===== config.mk =====
export PLATFORM = asap7
export DESIGN_NAME = batch_controller
export DESIGN_NICKNAME = d
export VERILOG_FILES = /design/src/rtl/batch_controller_pkg.sv /design/src/rtl/batch_controller_group_counter.sv /design/src/rtl/batch_controller.sv
export SDC_FILE = /design/constraint.sdc
export NUM_CORES = 1
export LEC_CHECK = 0
export BUFFER_PORTS_ARGS = -buffer_cell BUFx2_ASAP7_75t_R
export CAP_MARGIN = 20
export CORE_MARGIN = 1
export CORE_UTILIZATION = 45
export CORNER = WC
export CTS_BUF_LIST = BUFx4_ASAP7_75t_R BUFx8_ASAP7_75t_R
export DETAILED_ROUTE_END_ITERATION = 10
export PLACE_DENSITY_LB_ADDON = 0.12
export RECOVER_POWER = 100
export SLEW_MARGIN = 0
export SYNTH_ARGS = -nofsm -noshare
export SYNTH_HDL_FRONTEND = slang
export SYNTH_HIERARCHICAL = 1
export SYNTH_MINIMUM_KEEP_SIZE = 0
export SYNTH_SLANG_ARGS = --single-unit

===== constraint.sdc =====
# times in ps, capacitances in fF
create_clock -name clk -period 570 [get_ports clk]
set_input_delay 57 -clock clk [delete_from_list [all_inputs] [get_ports clk]]
set_output_delay 57 -clock clk [all_outputs]
set_load 2 [all_outputs]

===== src/rtl/batch_controller_pkg.sv =====
// Shared types and default sizes for the batch sequencer.
package batch_controller_pkg;

  localparam int unsigned DEF_GROUP_SIZE = 8;
  localparam int unsigned DEF_IDX_W      = 3;
  localparam int unsigned DEF_ADDR_W     = 6;
  localparam int unsigned DEF_CNT_W      = 3;

  typedef enum logic [2:0] {
    IDLE   = 3'd0,
    READ   = 3'd1,
    LOAD   = 3'd2,
    OP     = 3'd3,
    WRITE  = 3'd4,
    FINISH = 3'd5
  } state_t;

endpackage


===== src/rtl/batch_controller_group_counter.sv =====
// Loadable up-counter with terminal-count flag; a limit of 0 means the full 2**W range.
module group_counter #(
  parameter int unsigned W = 3
) (
  input  logic         clk,
  input  logic         rst,
  input  logic         clear,
  input  logic         inc,
  input  logic [W-1:0] limit,
  output logic [W-1:0] count,
  output logic         last
);

  // Count register: clear has priority over increment.
  always_ff @(posedge clk or posedge rst) begin
    if (rst)        count <= '0;
    else if (clear) count <= '0;
    else if (inc)   count <= count + W'(1);
  end

  // limit-1 wraps to all ones when limit is 0, giving the full-range terminal count.
  assign last = (count == limit - W'(1));

endmodule


===== src/rtl/batch_controller.sv =====
// Sequencer: input memory -> register file -> operation unit -> output memory, in 8-word groups.
module batch_controller
  import batch_controller_pkg::*;
#(
  parameter int unsigned GROUP_SIZE = DEF_GROUP_SIZE,
  parameter int unsigned IDX_W      = DEF_IDX_W,
  parameter int unsigned ADDR_W     = DEF_ADDR_W,
  parameter int unsigned CNT_W      = DEF_CNT_W
) (
  input  logic              clk,
  input  logic              rst,
  input  logic              start,
  input  logic [CNT_W-1:0]  num_groups,
  input  logic              out_ready,
  output logic [ADDR_W-1:0] AddrReading,
  output logic [ADDR_W-1:0] AddrWriting,
  output logic [IDX_W-1:0]  RegIndex,
  output logic              EnableInputMEM,
  output logic              EnableReg,
  output logic              EnableOperation,
  output logic              EnableOutputMEM,
  output logic              Busy,
  output logic              Done
);

  state_t            state;
  state_t            stateNext;
  logic [CNT_W-1:0]  numGroupsQ;
  logic [CNT_W-1:0]  groupCount;
  logic              lastGroup;
  logic              lastReg;
  logic              accept;
  logic              nextGroup;

  assign accept    = start && ((state == IDLE) || (state == FINISH));
  assign nextGroup = (state == WRITE) && out_ready && !lastGroup;

  group_counter #(.W(CNT_W)) uGroupCnt (
    .clk   (clk),
    .rst   (rst),
    .clear (accept),
    .inc   (nextGroup),
    .limit (numGroupsQ),
    .count (groupCount),
    .last  (lastGroup)
  );

  group_counter #(.W(IDX_W)) uRegCnt (
    .clk   (clk),
    .rst   (rst),
    .clear (accept || nextGroup),
    .inc   ((state == LOAD) && !lastReg),
    .limit (IDX_W'(GROUP_SIZE)),
    .count (RegIndex),
    .last  (lastReg)
  );

  // Write address advances and clears exactly with the group counter, so it is the group index.
  assign AddrWriting = ADDR_W'(groupCount);

  // State, read address and latched group count.
  always_ff @(posedge clk or posedge rst) begin
    if (rst) begin
      state       <= IDLE;
      AddrReading <= '0;
      numGroupsQ  <= '0;
    end else begin
      state <= stateNext;
      if (accept) begin
        AddrReading <= '0;
        numGroupsQ  <= num_groups;
      end else if (state == LOAD) begin
        AddrReading <= AddrReading + ADDR_W'(1);
      end
    end
  end

  // Next-state and decoded enables/status.
  always_comb begin
    stateNext       = state;
    EnableInputMEM  = 1'b0;
    EnableReg       = 1'b0;
    EnableOperation = 1'b0;
    EnableOutputMEM = 1'b0;
    Busy            = 1'b0;
    Done            = 1'b0;
    unique case (state)
      IDLE: begin
        if (start) stateNext = READ;
      end
      READ: begin
        EnableInputMEM = 1'b1;
        Busy           = 1'b1;
        stateNext      = LOAD;
      end
      LOAD: begin
        EnableReg = 1'b1;
        Busy      = 1'b1;
        stateNext = lastReg ? OP : READ;
      end
      OP: begin
        EnableOperation = 1'b1;
        Busy            = 1'b1;
        stateNext       = WRITE;
      end
      WRITE: begin
        EnableOutputMEM = 1'b1;
        Busy            = 1'b1;
        if (out_ready) stateNext = lastGroup ? FINISH : READ;
      end
      FINISH: begin
        Done = 1'b1;
        if (start) stateNext = READ;
      end
      default: stateNext = IDLE;
    endcase
  end

endmodule


==> results.py, run 1 <==
metrics = {
    "outcome": {
        "status": "finished clean",
    },
    "critical_path": {
        "worstPathBufferInverterCount": 2,
        "worstPathCellList": "OR4x1 -> NAND2x1 -> OA31x2 -> INVx1 -> AND3x1 -> OR2x2 -> INVx1 -> AND3x1",
        "crit_fanout": 6,
        "timing.reg2reg.setup_slack_ps": 120,
        "critPathKind": "flip-flop to flip-flop",
        "start_kind": "flip-flop",
        "slowest_stage": "DFFASRHQNx1",
        "cp_top_family": "simple AND/OR/NAND/NOR gates",
        "end_kind": "flip-flop",
        "critPathArrivalTime_ps": 497,
        "cp.required_ps": 617,
        "critPathMaxStageDelay_ps": 128,
    },
    "sta": {
        "timing.setup.tns_ps": 0,
        "worstMarginPinSlew_ps": 170,
        "slew_headroom_pct": 46.9,
        "fmax_mhz": 2220,
        "fin_crit_ps": 450,
        "rsz0062_at_grt": "no",
        "finalCritPeriodShare_pct": 79.0,
        "finalHoldViolCount": 0,
        "slew_viol_final": 0,
        "finalSetupViolCount": 0,
        "clock_skew_ps": 3.43,
    },
    "synth": {
        "synth_top_flop_cell": "DFFASRHQNx1",
        "synth_fa_ha_area_share_pct": 0,
        "synth-xor-area-share_pct": 7.65,
        "synth_comb_area_leader": "simple AND/OR/NAND/NOR gates",
        "syn_area_per_cell_um2": 0.127,
        "post-synth-top-count-cell": "INVx1",
        "synthSimpleGateAreaFrac_pct": 22.7,
        "synth_top_area_cell": "DFFASRHQNx1",
        "seq_area_frac_synth_pct": 39.8,
        "synth_compound_area_share_pct": 15.4,
        "synth_cell_type_count": 27,
        "yosys-top-cells-area": "DFFASRHQNx1 (40%), AND3x1 (7.1%), INVx1 (5.9%)",
        "synthTopCellsByCount": "INVx1 (23), DFFASRHQNx1 (18), AND3x1 (14), INVx2 (7), OA21x2 (7)",
        "syn_inst": 135,
        "yosysWarnings": 34,
        "synth_top_cell_area_share_pct": 39.8,
        "synth-async-reset-ratio_pct": 100,
        "synth_seq_cells": 18,
        "syn_area_um2": 17.2,
    },
    "detailed_routing": {
        "drtIter0Drc": 24,
        "dr.pass1.iters": 2,
        "viasPerCell": 5.51,
        "drtAntennaViolNets": 0,
        "drt_wl_total_um": 297,
        "wl_per_cell_um": 1.33,
        "remaining_drc_errors": 0,
        "via_count": 1234,
    },
    "clock_tree": {
        "cts-htree-levels": 1,
        "path_clk_slew_ps": 32,
        "cts_resized": 0,
        "cts_setup_buffers": 0,
        "cts-hold-fix-buffers": 1,
        "cts_tree": "built",
        "cts_root_buffer": "BUFx4",
        "cts.sinks": 18,
        "clk_latency_ps": 73,
        "cts_max_path_buffers": 2,
        "numCtsBuffers": 3,
    },
    "finish": {
        "area_delta_synth_final_pct": 21.7,
        "final_core_util_pct": 57.6,
        "diodes": 0,
        "drive_gt1_share_pct": 34.4,
        "nets": 188,
        "ff_latch_area_um2": 6.82,
        "multi_input_area_um2": 7.83,
        "fill_cells": 225,
        "fin_area_um2": 20.9,
    },
    "flow_run": {
        "drv_cap": 0,
    },
    "pwr": {
        "p_leak_nw": 212,
        "sw_frac_of_total_pct": 38.2,
        "clkPwrFrac_pct": 15.9,
        "power.switching_w": 0.0000511,
        "cell_internal_pwr_w": 0.0000824,
        "peakVddDrop_mv": 1.49,
        "share_comb_of_total_power_pct": 52.1,
        "pwr-share-seq_pct": 32.1,
        "p_per_area_nw_per_um2": 6400,
    },
    "global_routing": {
        "grt_pass1_wl_um": 482,
        "grt_start_max_net_pins": 13,
        "grt-ovfl-total": 0,
        "grt_usage_pct": 5.64,
        "first_global_vias": 1123,
    },
    "die": {
        "num_io_pins": 28,
        "die_w_um": 8.18,
        "rows": 22,
        "die_area_um2": 66.8,
        "fp.coreArea_um2": 36.2,
        "start_util_pct": 47.3,
        "die_h_um": 8.18,
    },
    "placed_design": {
        "placed_area_um2": 20.4,
        "port_buffers": 24,
        "hpwl_um": 238,
        "gp_congestion": 0.472,
    },
    "hold_path": {
        "min_path_type": "input pin to async pin",
    },
}
logic make-up after synthesis:
logic type	Yosys count
AND/OR/NAND/NOR	43
flip-flops	18
XOR/XNOR	8
other	4
buffers and inverters	39
AO/OA/AOI/OAI	23
power groups by stage:
stage / Clock, W / Sequential, W / Combinational, W
after floorplan: 0 / 0.0000427 / 0.0000597
after global placement: 0 / 0.0000438 / 0.0000692
after detailed placement: 0 / 0.0000440 / 0.0000697
after CTS: 0.0000216 / 0.0000434 / 0.0000701
after global routing: 0.0000224 / 0.0000437 / 0.0000728
final: 0.0000212 / 0.0000429 / 0.0000696
per-layer routing:
layer | GRT usage, % | vias to the layer above | wire length (µm)
M6 | 0 | 0 | 0
M3 | 10.9 | 66 | 139
M5 | 2.92 | 0 | 17
M7 | 0 | - | 0
M2 | 12.0 | 667 | 117
M4 | 2.04 | 19 | 23
M1 | - | 482 | -
cell type report:
| class | instances | share of cell area [%] |
|---|---|---|
| Multi-Input combinational cell | 74 | 37.5 |
| Sequential cell | 18 | 32.7 |
| Timing Repair Buffer | 26 | 9.07 |
| Inverter | 30 | 6.49 |
| Tap cell | 44 | 6.14 |
| Tie cell | 28 | 5.86 |
| Clock buffer | 4 | 2.30 |
final timing paths:
kind / from / to / cells past startpoint
max in group asynchronous: rst / AddrReading[3]$_DFFE_PP0P_ / 3
hold / removal: rst / uGroupCnt/count[2]$_DFFE_PP0P_ / 3
setup reg to reg: uGroupCnt/count[1]$_DFFE_PP0P_ / uRegCnt/count[1]$_DFFE_PP0P_ / 8
setup / recovery: uGroupCnt/count[1]$_DFFE_PP0P_ / uRegCnt/count[1]$_DFFE_PP0P_ / 8
hold reg to reg: numGroupsQ[2]$_DFFE_PP0P_ / numGroupsQ[2]$_DFFE_PP0P_ / 2
min in group clk: num_groups[0] / numGroupsQ[0]$_DFFE_PP0P_ / 3
registers in the layout, indices dropped and copies added, names as in the netlist:
signal and count:
uRegCnt/count 3, state 3, AddrReading 6, numGroupsQ 3, uGroupCnt/count 3
through the flow:
step	power (W)	setup slack (ps)	std cells	hold WS (ps)
final	0.000134	120	224	17.3
after CTS	0.000135	134	224	16.0
after global placement	0.000113	143	219	71.9
after detailed placement	0.000114	136	219	72.3
after floorplan	0.000102	153	159	39.7
after global routing	0.000139	108	224	16.2
worst min-delay path: stages:
cell	delay, ps
BUFx2	23
BUFx2	29
INVx1	24
cells in the final DEF, fill, tap and decap left out, drive strengths merged:
| cell | n |
|---|---|
| NAND2 | 5 |
| OA31 | 2 |
| OR2 | 6 |
| DFFASRHQN | 18 |
| OR5 | 1 |
| XOR2 | 3 |
| OAI21 | 3 |
| AOI21 | 2 |
| AND3 | 15 |
| AND4 | 2 |
| OR3 | 4 |
| AO21 | 5 |
| TIELO | 10 |
| XNOR2 | 5 |
| OR4 | 4 |
| OA21 | 7 |
| BUF | 30 |
| AND2 | 4 |
| TIEHI | 18 |
| OA211 | 4 |
| INV | 30 |
| NOR2 | 2 |
(Power assumes the default switching activity.)
==> run 2: changes to the inputs <==
clock period = 430 ps   (was 570 ps; I/O delays follow)
==> run 2 against run 1 <==
Register-to-register slack worse by 110 ps. Global-route usage up 0.19 points. Routed wire length up 3.0%. Cell count up 4.5%. Sequential cell count unchanged. Critical path depth unchanged. Largest power group unchanged.
==> results.py, run 2 (synthesized netlist as in run 1, its figures left out) <==
metrics = {
    "sta": {
        "fmax_mhz": 2390,
        "clock_skew_ps": 3.74,
        "slew_viol_final": 0,
        "finalSetupViolCount": 0,
        "finalHoldViolCount": 0,
        "worstMarginPinSlew_ps": 165,
        "finalCritPeriodShare_pct": 97.3,
        "slew_headroom_pct": 48.5,
        "fin_crit_ps": 418,
    },
    "placed_design": {
        "hpwl_um": 254,
        "dp.cells": 227,
        "gp_congestion": 0.500,
        "port_buffers": 24,
    },
    "finish": {
        "largest_reg_flops": 6,
        "diodes": 0,
        "final_common_cell": "BUFx2",
        "final_core_util_pct": 60.1,
        "drive_gt1_share_pct": 38.9,
        "instances_no_fill": 234,
        "area_delta_synth_final_pct": 26.8,
        "final_cell_mix": "BUFx2 (35), INVx1 (26), DFFASRHQNx1 (18), TIEHIx1 (18), AND3x1 (14)",
        "nets": 198,
        "top_register": "AddrReading",
    },
    "die": {
        "rows": 22,
        "die_w_um": 8.18,
        "die_area_um2": 66.8,
        "fp.coreArea_um2": 36.2,
        "num_io_pins": 28,
        "start_util_pct": 47.3,
        "die_h_um": 8.18,
    },
    "clock_tree": {
        "path_clk_slew_ps": 31,
        "cts_max_path_buffers": 2,
        "cts-htree-levels": 1,
        "clk_latency_ps": 73,
        "cts.sinks": 18,
        "cts_tree": "built",
        "numCtsBuffers": 3,
        "cts_root_buffer": "BUFx4",
    },
    "detailed_routing": {
        "remaining_drc_errors": 0,
        "drt_wl_total_um": 306,
        "dr.pass1.iters": 2,
        "drtIter0Drc": 11,
        "wl_per_cell_um": 1.31,
        "drtAntennaViolNets": 0,
        "via_count": 1237,
        "viasPerCell": 5.29,
    },
    "critical_path": {
        "crit_fanout": 6,
        "critPathArrivalTime_ps": 464,
        "start_kind": "flip-flop",
        "end_kind": "flip-flop",
        "r2r.worst_path.cells": 8,
        "rr_endpoint": "uRegCnt/count[1]$_DFFE_PP0P_",
        "cp.required_ps": 476,
        "timing.reg2reg.setup_slack_ps": 12,
        "timing.rr.start": "uGroupCnt/count[1]$_DFFE_PP0P_",
        "critPathKind": "flip-flop to flip-flop",
    },
    "pwr": {
        "p_leak_nw": 229,
        "total_power_w": 0.000183,
        "p_per_area_nw_per_um2": 8380,
        "peakVddDrop_mv": 2.28,
    },
    "global_routing": {
        "grt_pass1_wl_um": 503,
        "grt_start_max_net_pins": 13,
        "grt_usage_pct": 5.83,
        "grt-ovfl-total": 0,
        "first_global_vias": 1197,
    },
    "hold_path": {
        "min_path_type": "input pin to async pin",
    },
    "outcome": {
        "status": "finished clean",
    },
    "flow_run": {
        "drv_cap": 0,
    },
}
## run 2: how the worst max path moves through the flow
stage,endpoint,startpoint,cells after the start,slack (ps)
final,uRegCnt/count[1]$_DFFE_PP0P_,uGroupCnt/count[1]$_DFFE_PP0P_,8,12
after global routing,uRegCnt/count[1]$_DFFE_PP0P_,uGroupCnt/count[1]$_DFFE_PP0P_,8,-0.6
after CTS,uRegCnt/count[1]$_DFFE_PP0P_,uGroupCnt/count[1]$_DFFE_PP0P_,8,6
after detailed placement,uRegCnt/count[1]$_DFFE_PP0P_,uGroupCnt/count[1]$_DFFE_PP0P_,8,10
after global placement,uRegCnt/count[1]$_DFFE_PP0P_,numGroupsQ[1]$_DFFE_PP0P_,9,16
after floorplan,uRegCnt/count[1]$_DFFE_PP0P_,uGroupCnt/count[1]$_DFFE_PP0P_,8,13
## run 2: area by class of cell
cell class                 instances  area (µm²)
multi-input combinational         74        7.95
clock buffer                       4       0.481
tap                               44        1.28
sequential                        18        6.82
inverter                          30        1.37
tie                               28        1.22
fill                             232        14.5
timing repair buffer              36        2.64
## run 2: critical path, stage by stage, from the launching register on
cell and delay, ps:
DFFASRHQNx1 116, OR4x1 68, NAND2x1 18, OA31x2 43, INVx1 15, AND3x4 42
OR2x2 39, INVx2 14, AND3x1 34
## run 2: metal layers
metal | global-route usage [%] | wire length [µm] | part of all wire (%) | up-vias
M1 | - | - | - | 503
M7 | 0 | 0 | 0 | -
M3 | 12.2 | 157 | 51 | 59
M6 | 0 | 0 | 0 | 0
M4 | 1.92 | 18 | 5.9 | 18
M5 | 2.27 | 12 | 3.9 | 0
M2 | 12.1 | 117 | 38 | 657
## run 2: what timing repair did
item                                    4_1_cts  5_1_grt
hold buffers                                  1        0
hold endpoints to repair                      6        0
gates resized for setup                       0        4
setup buffers                                 0        2
endpoints found under the setup margin        0        3
## run 2: stage by stage
| stage | worst slack (ps) | cell area [µm²] | hold WS, ps | setup TNS [ps] |
|---|---|---|---|---|
| final | 11.7 | 21.8 | 3.81 | 0 |
| after CTS | 5.64 | 21.5 | 3.27 | 0 |
| after detailed placement | 10.3 | 21.0 | 59.2 | 0 |
| after floorplan | 12.5 | 18.2 | 25.7 | 0 |
| after global routing | -0.563 | 21.8 | 4.50 | -0.563 |
| after global placement | 16.3 | 21.0 | 59.0 | 0 |
## run 2: power by group
group | switching, W | leakage [nW] | internal [W] | total (W)
clock | 0.0000119 | 8.25 | 0.0000159 | 0.0000279
sequential | 0.00000818 | 37.2 | 0.0000449 | 0.0000532
combinational | 0.0000492 | 184 | 0.0000521 | 0.000101
total | 0.0000693 | 229 | 0.000113 | 0.000183
==> run 3: changes to the inputs <==
CTS_BUF_LIST = BUFx8_ASAP7_75t_R   (was BUFx4_ASAP7_75t_R BUFx8_ASAP7_75t_R)
HOLD_SLACK_MARGIN = 6.0   (was default)
SETUP_SLACK_MARGIN = 30.0   (was default)
==> run 3 against run 2 <==
Cell count up 0.43%. First-iteration DRC count is the same. Power grew 5.9%. Sequential cell count is the same. Via count grew 2.5%. Sequential share of layout area is 0.58 points lower. Clock-buffer cell count did not move. Sequential power shrank 0.8%.
==> results.py, run 3 (synthesized netlist as in run 1, its figures left out) <==
metrics = {
    "outcome": {
        "status": "finished clean",
    },
    "clock_tree": {
        "path_clk_slew_ps": 22,
        "cts-htree-levels": 1,
        "cts_max_path_buffers": 2,
        "cts_tree": "built",
        "clk_latency_ps": 62,
        "cts_root_buffer": "BUFx8",
        "cts.sinks": 18,
        "numCtsBuffers": 3,
    },
    "detailed_routing": {
        "drtAntennaViolNets": 0,
        "wl_m4_um": 26,
        "drtIter0Drc": 11,
        "wl_m2_um": 114,
        "dr_wl_m3_um": 155,
        "via_count": 1268,
        "dr.pass1.iters": 2,
        "remaining_drc_errors": 0,
        "wl_per_cell_um": 1.32,
        "drt_wl_total_um": 310,
        "viasPerCell": 5.40,
    },
    "global_routing": {
        "grt_usage_pct": 5.93,
        "grt_start_max_net_pins": 13,
        "grt-ovfl-total": 0,
        "grt_pass1_wl_um": 519,
        "first_global_vias": 1208,
    },
    "finish": {
        "final_core_util_pct": 61.2,
        "largest_reg_flops": 6,
        "area_delta_synth_final_pct": 29.2,
        "nets": 199,
        "final_cell_mix": "BUFx2 (36), INVx1 (26), DFFASRHQNx1 (18), TIEHIx1 (18), AND3x1 (14)",
        "drive_gt1_share_pct": 39.8,
        "final_common_cell": "BUFx2",
        "instances_no_fill": 235,
        "fin_area_um2": 22.2,
        "diodes": 0,
        "top_register": "AddrReading",
    },
    "sta": {
        "timing.setup.tns_ps": 0,
        "clock_skew_ps": 2.28,
        "rsz0062_at_grt": "yes",
        "finalCritPeriodShare_pct": 96.4,
        "fmax_mhz": 2410,
        "slew_headroom_pct": 46.8,
        "finalHoldViolCount": 0,
        "slew_viol_final": 0,
        "finalSetupViolCount": 0,
        "worstMarginPinSlew_ps": 170,
        "fin_crit_ps": 415,
        "fin_ws_ps": 15.3,
    },
    "critical_path": {
        "critPathKind": "flip-flop to flip-flop",
        "start_kind": "flip-flop",
        "slowest_stage": "DFFASRHQNx1",
        "critPathArrivalTime_ps": 450,
        "crit_fanout": 4,
        "cpMostUsedCell": "AND3x1",
        "timing.rr.start": "uGroupCnt/count[1]$_DFFE_PP0P_",
        "timing.reg2reg.setup_slack_ps": 15,
        "r2r.worst_path.cells": 8,
        "cp.required_ps": 466,
        "worstPathCellList": "XOR2x1 -> AND3x1 -> OA31x2 -> INVx2 -> AND3x4 -> BUFx6f -> AND3x1 -> OA21x2",
        "rr_endpoint": "uGroupCnt/count[2]$_DFFE_PP0P_",
        "critPathMaxStageDelay_ps": 113,
        "end_kind": "flip-flop",
    },
    "pwr": {
        "pwr-share-seq_pct": 27.3,
        "cell_internal_pwr_w": 0.000122,
        "share_comb_of_total_power_pct": 53.3,
        "sw_frac_of_total_pct": 36.6,
        "clkPwrFrac_pct": 19.4,
        "power.switching_w": 0.0000708,
        "p_leak_nw": 239,
        "peakVddDrop_mv": 2.58,
        "p_per_area_nw_per_um2": 8710,
    },
    "die": {
        "die_area_um2": 66.8,
        "die_w_um": 8.18,
        "die_h_um": 8.18,
        "fp.coreArea_um2": 36.2,
        "num_io_pins": 28,
        "start_util_pct": 47.3,
        "rows": 22,
    },
    "placed_design": {
        "gp_congestion": 0.487,
        "port_buffers": 24,
        "pre_cts_ws_ps": 12.6,
        "placed_area_um2": 21.1,
        "hpwl_um": 247,
        "dp.cells": 226,
    },
    "flow_run": {
        "drv_cap": 0,
    },
    "hold_path": {
        "min_path_type": "input pin to async pin",
    },
}
==> run 3: changes by cell type in the layout (fill, tap and decap cells not counted) <==
cell and delta:
BUFx6f +1, NAND2x2 +1, NAND2x1 -1, BUFx8 +3, BUFx4 -3, BUFx2 +1, BUFx3 -1
==> run 3: worst max-delay path: cells and delay by family (launching register included) <==
| family | cells | cell delay, ps |
|---|---|---|
| flip-flops | 1 | 113 |
| AND/OR/NAND/NOR | 3 | 108 |
| AO/OA/AOI/OAI | 2 | 73 |
| XOR/XNOR | 1 | 50 |
| buffers and inverters | 2 | 42 |
==> run 3: power by group through the flow <==
stage	Combinational, W	Sequential [W]	Clock, W
final	0.000103	0.0000528	0.0000375
after global routing	0.000108	0.0000535	0.0000389
after CTS	0.000104	0.0000530	0.0000377
after detailed placement	0.000101	0.0000545	0
after global placement	0.0000996	0.0000541	0
after floorplan	0.0000803	0.0000565	0
==> run 3: metal layers <==
layer	global-route usage [%]	share of wire, %
M7	0	0
M5	2.14	4.5
M3	11.9	50
M2	13.0	37
M4	2.04	8.4
M6	0	0
==> run 3: repair_timing <==
item,CTS,global route
resized for setup,0,2
hold endpoints to repair,6,0
setup buffers,3,1
setup endpoints to repair,5,6
hold buffers,1,0
pin swaps,0,3
==> run 3: how the worst max path moves through the flow <==
stage	start	end	slack [ps]
after floorplan	uGroupCnt/count[1]$_DFFE_PP0P_	uRegCnt/count[1]$_DFFE_PP0P_	14
after global placement	numGroupsQ[1]$_DFFE_PP0P_	uRegCnt/count[1]$_DFFE_PP0P_	21
after detailed placement	numGroupsQ[1]$_DFFE_PP0P_	uRegCnt/count[1]$_DFFE_PP0P_	13
after CTS	uGroupCnt/count[1]$_DFFE_PP0P_	uRegCnt/count[1]$_DFFE_PP0P_	13
after global routing	uGroupCnt/count[1]$_DFFE_PP0P_	uRegCnt/count[1]$_DFFE_PP0P_	4
final	uGroupCnt/count[1]$_DFFE_PP0P_	uGroupCnt/count[2]$_DFFE_PP0P_	15
==> run 3: per-stage QoR <==
| stage | total power (W) | hold WS [ps] |
|---|---|---|
| 6_report | 0.000193 | 16.1 |
| 5_1_grt | 0.000201 | 18.7 |
| 4_1_cts | 0.000194 | 17.1 |
| 3_5_place_dp | 0.000155 | 58.6 |
| 3_3_place_gp | 0.000154 | 58.4 |
| 2_1_floorplan | 0.000137 | 25.7 |
==> run 3: layout make-up <==
class,count,area (µm²)
multi-input combinational,74,8.00
tap,44,1.28
inverter,30,1.37
timing repair buffer,37,2.77
sequential,18,6.82
clock buffer,4,0.700
tie,28,1.22
fill,218,14.1
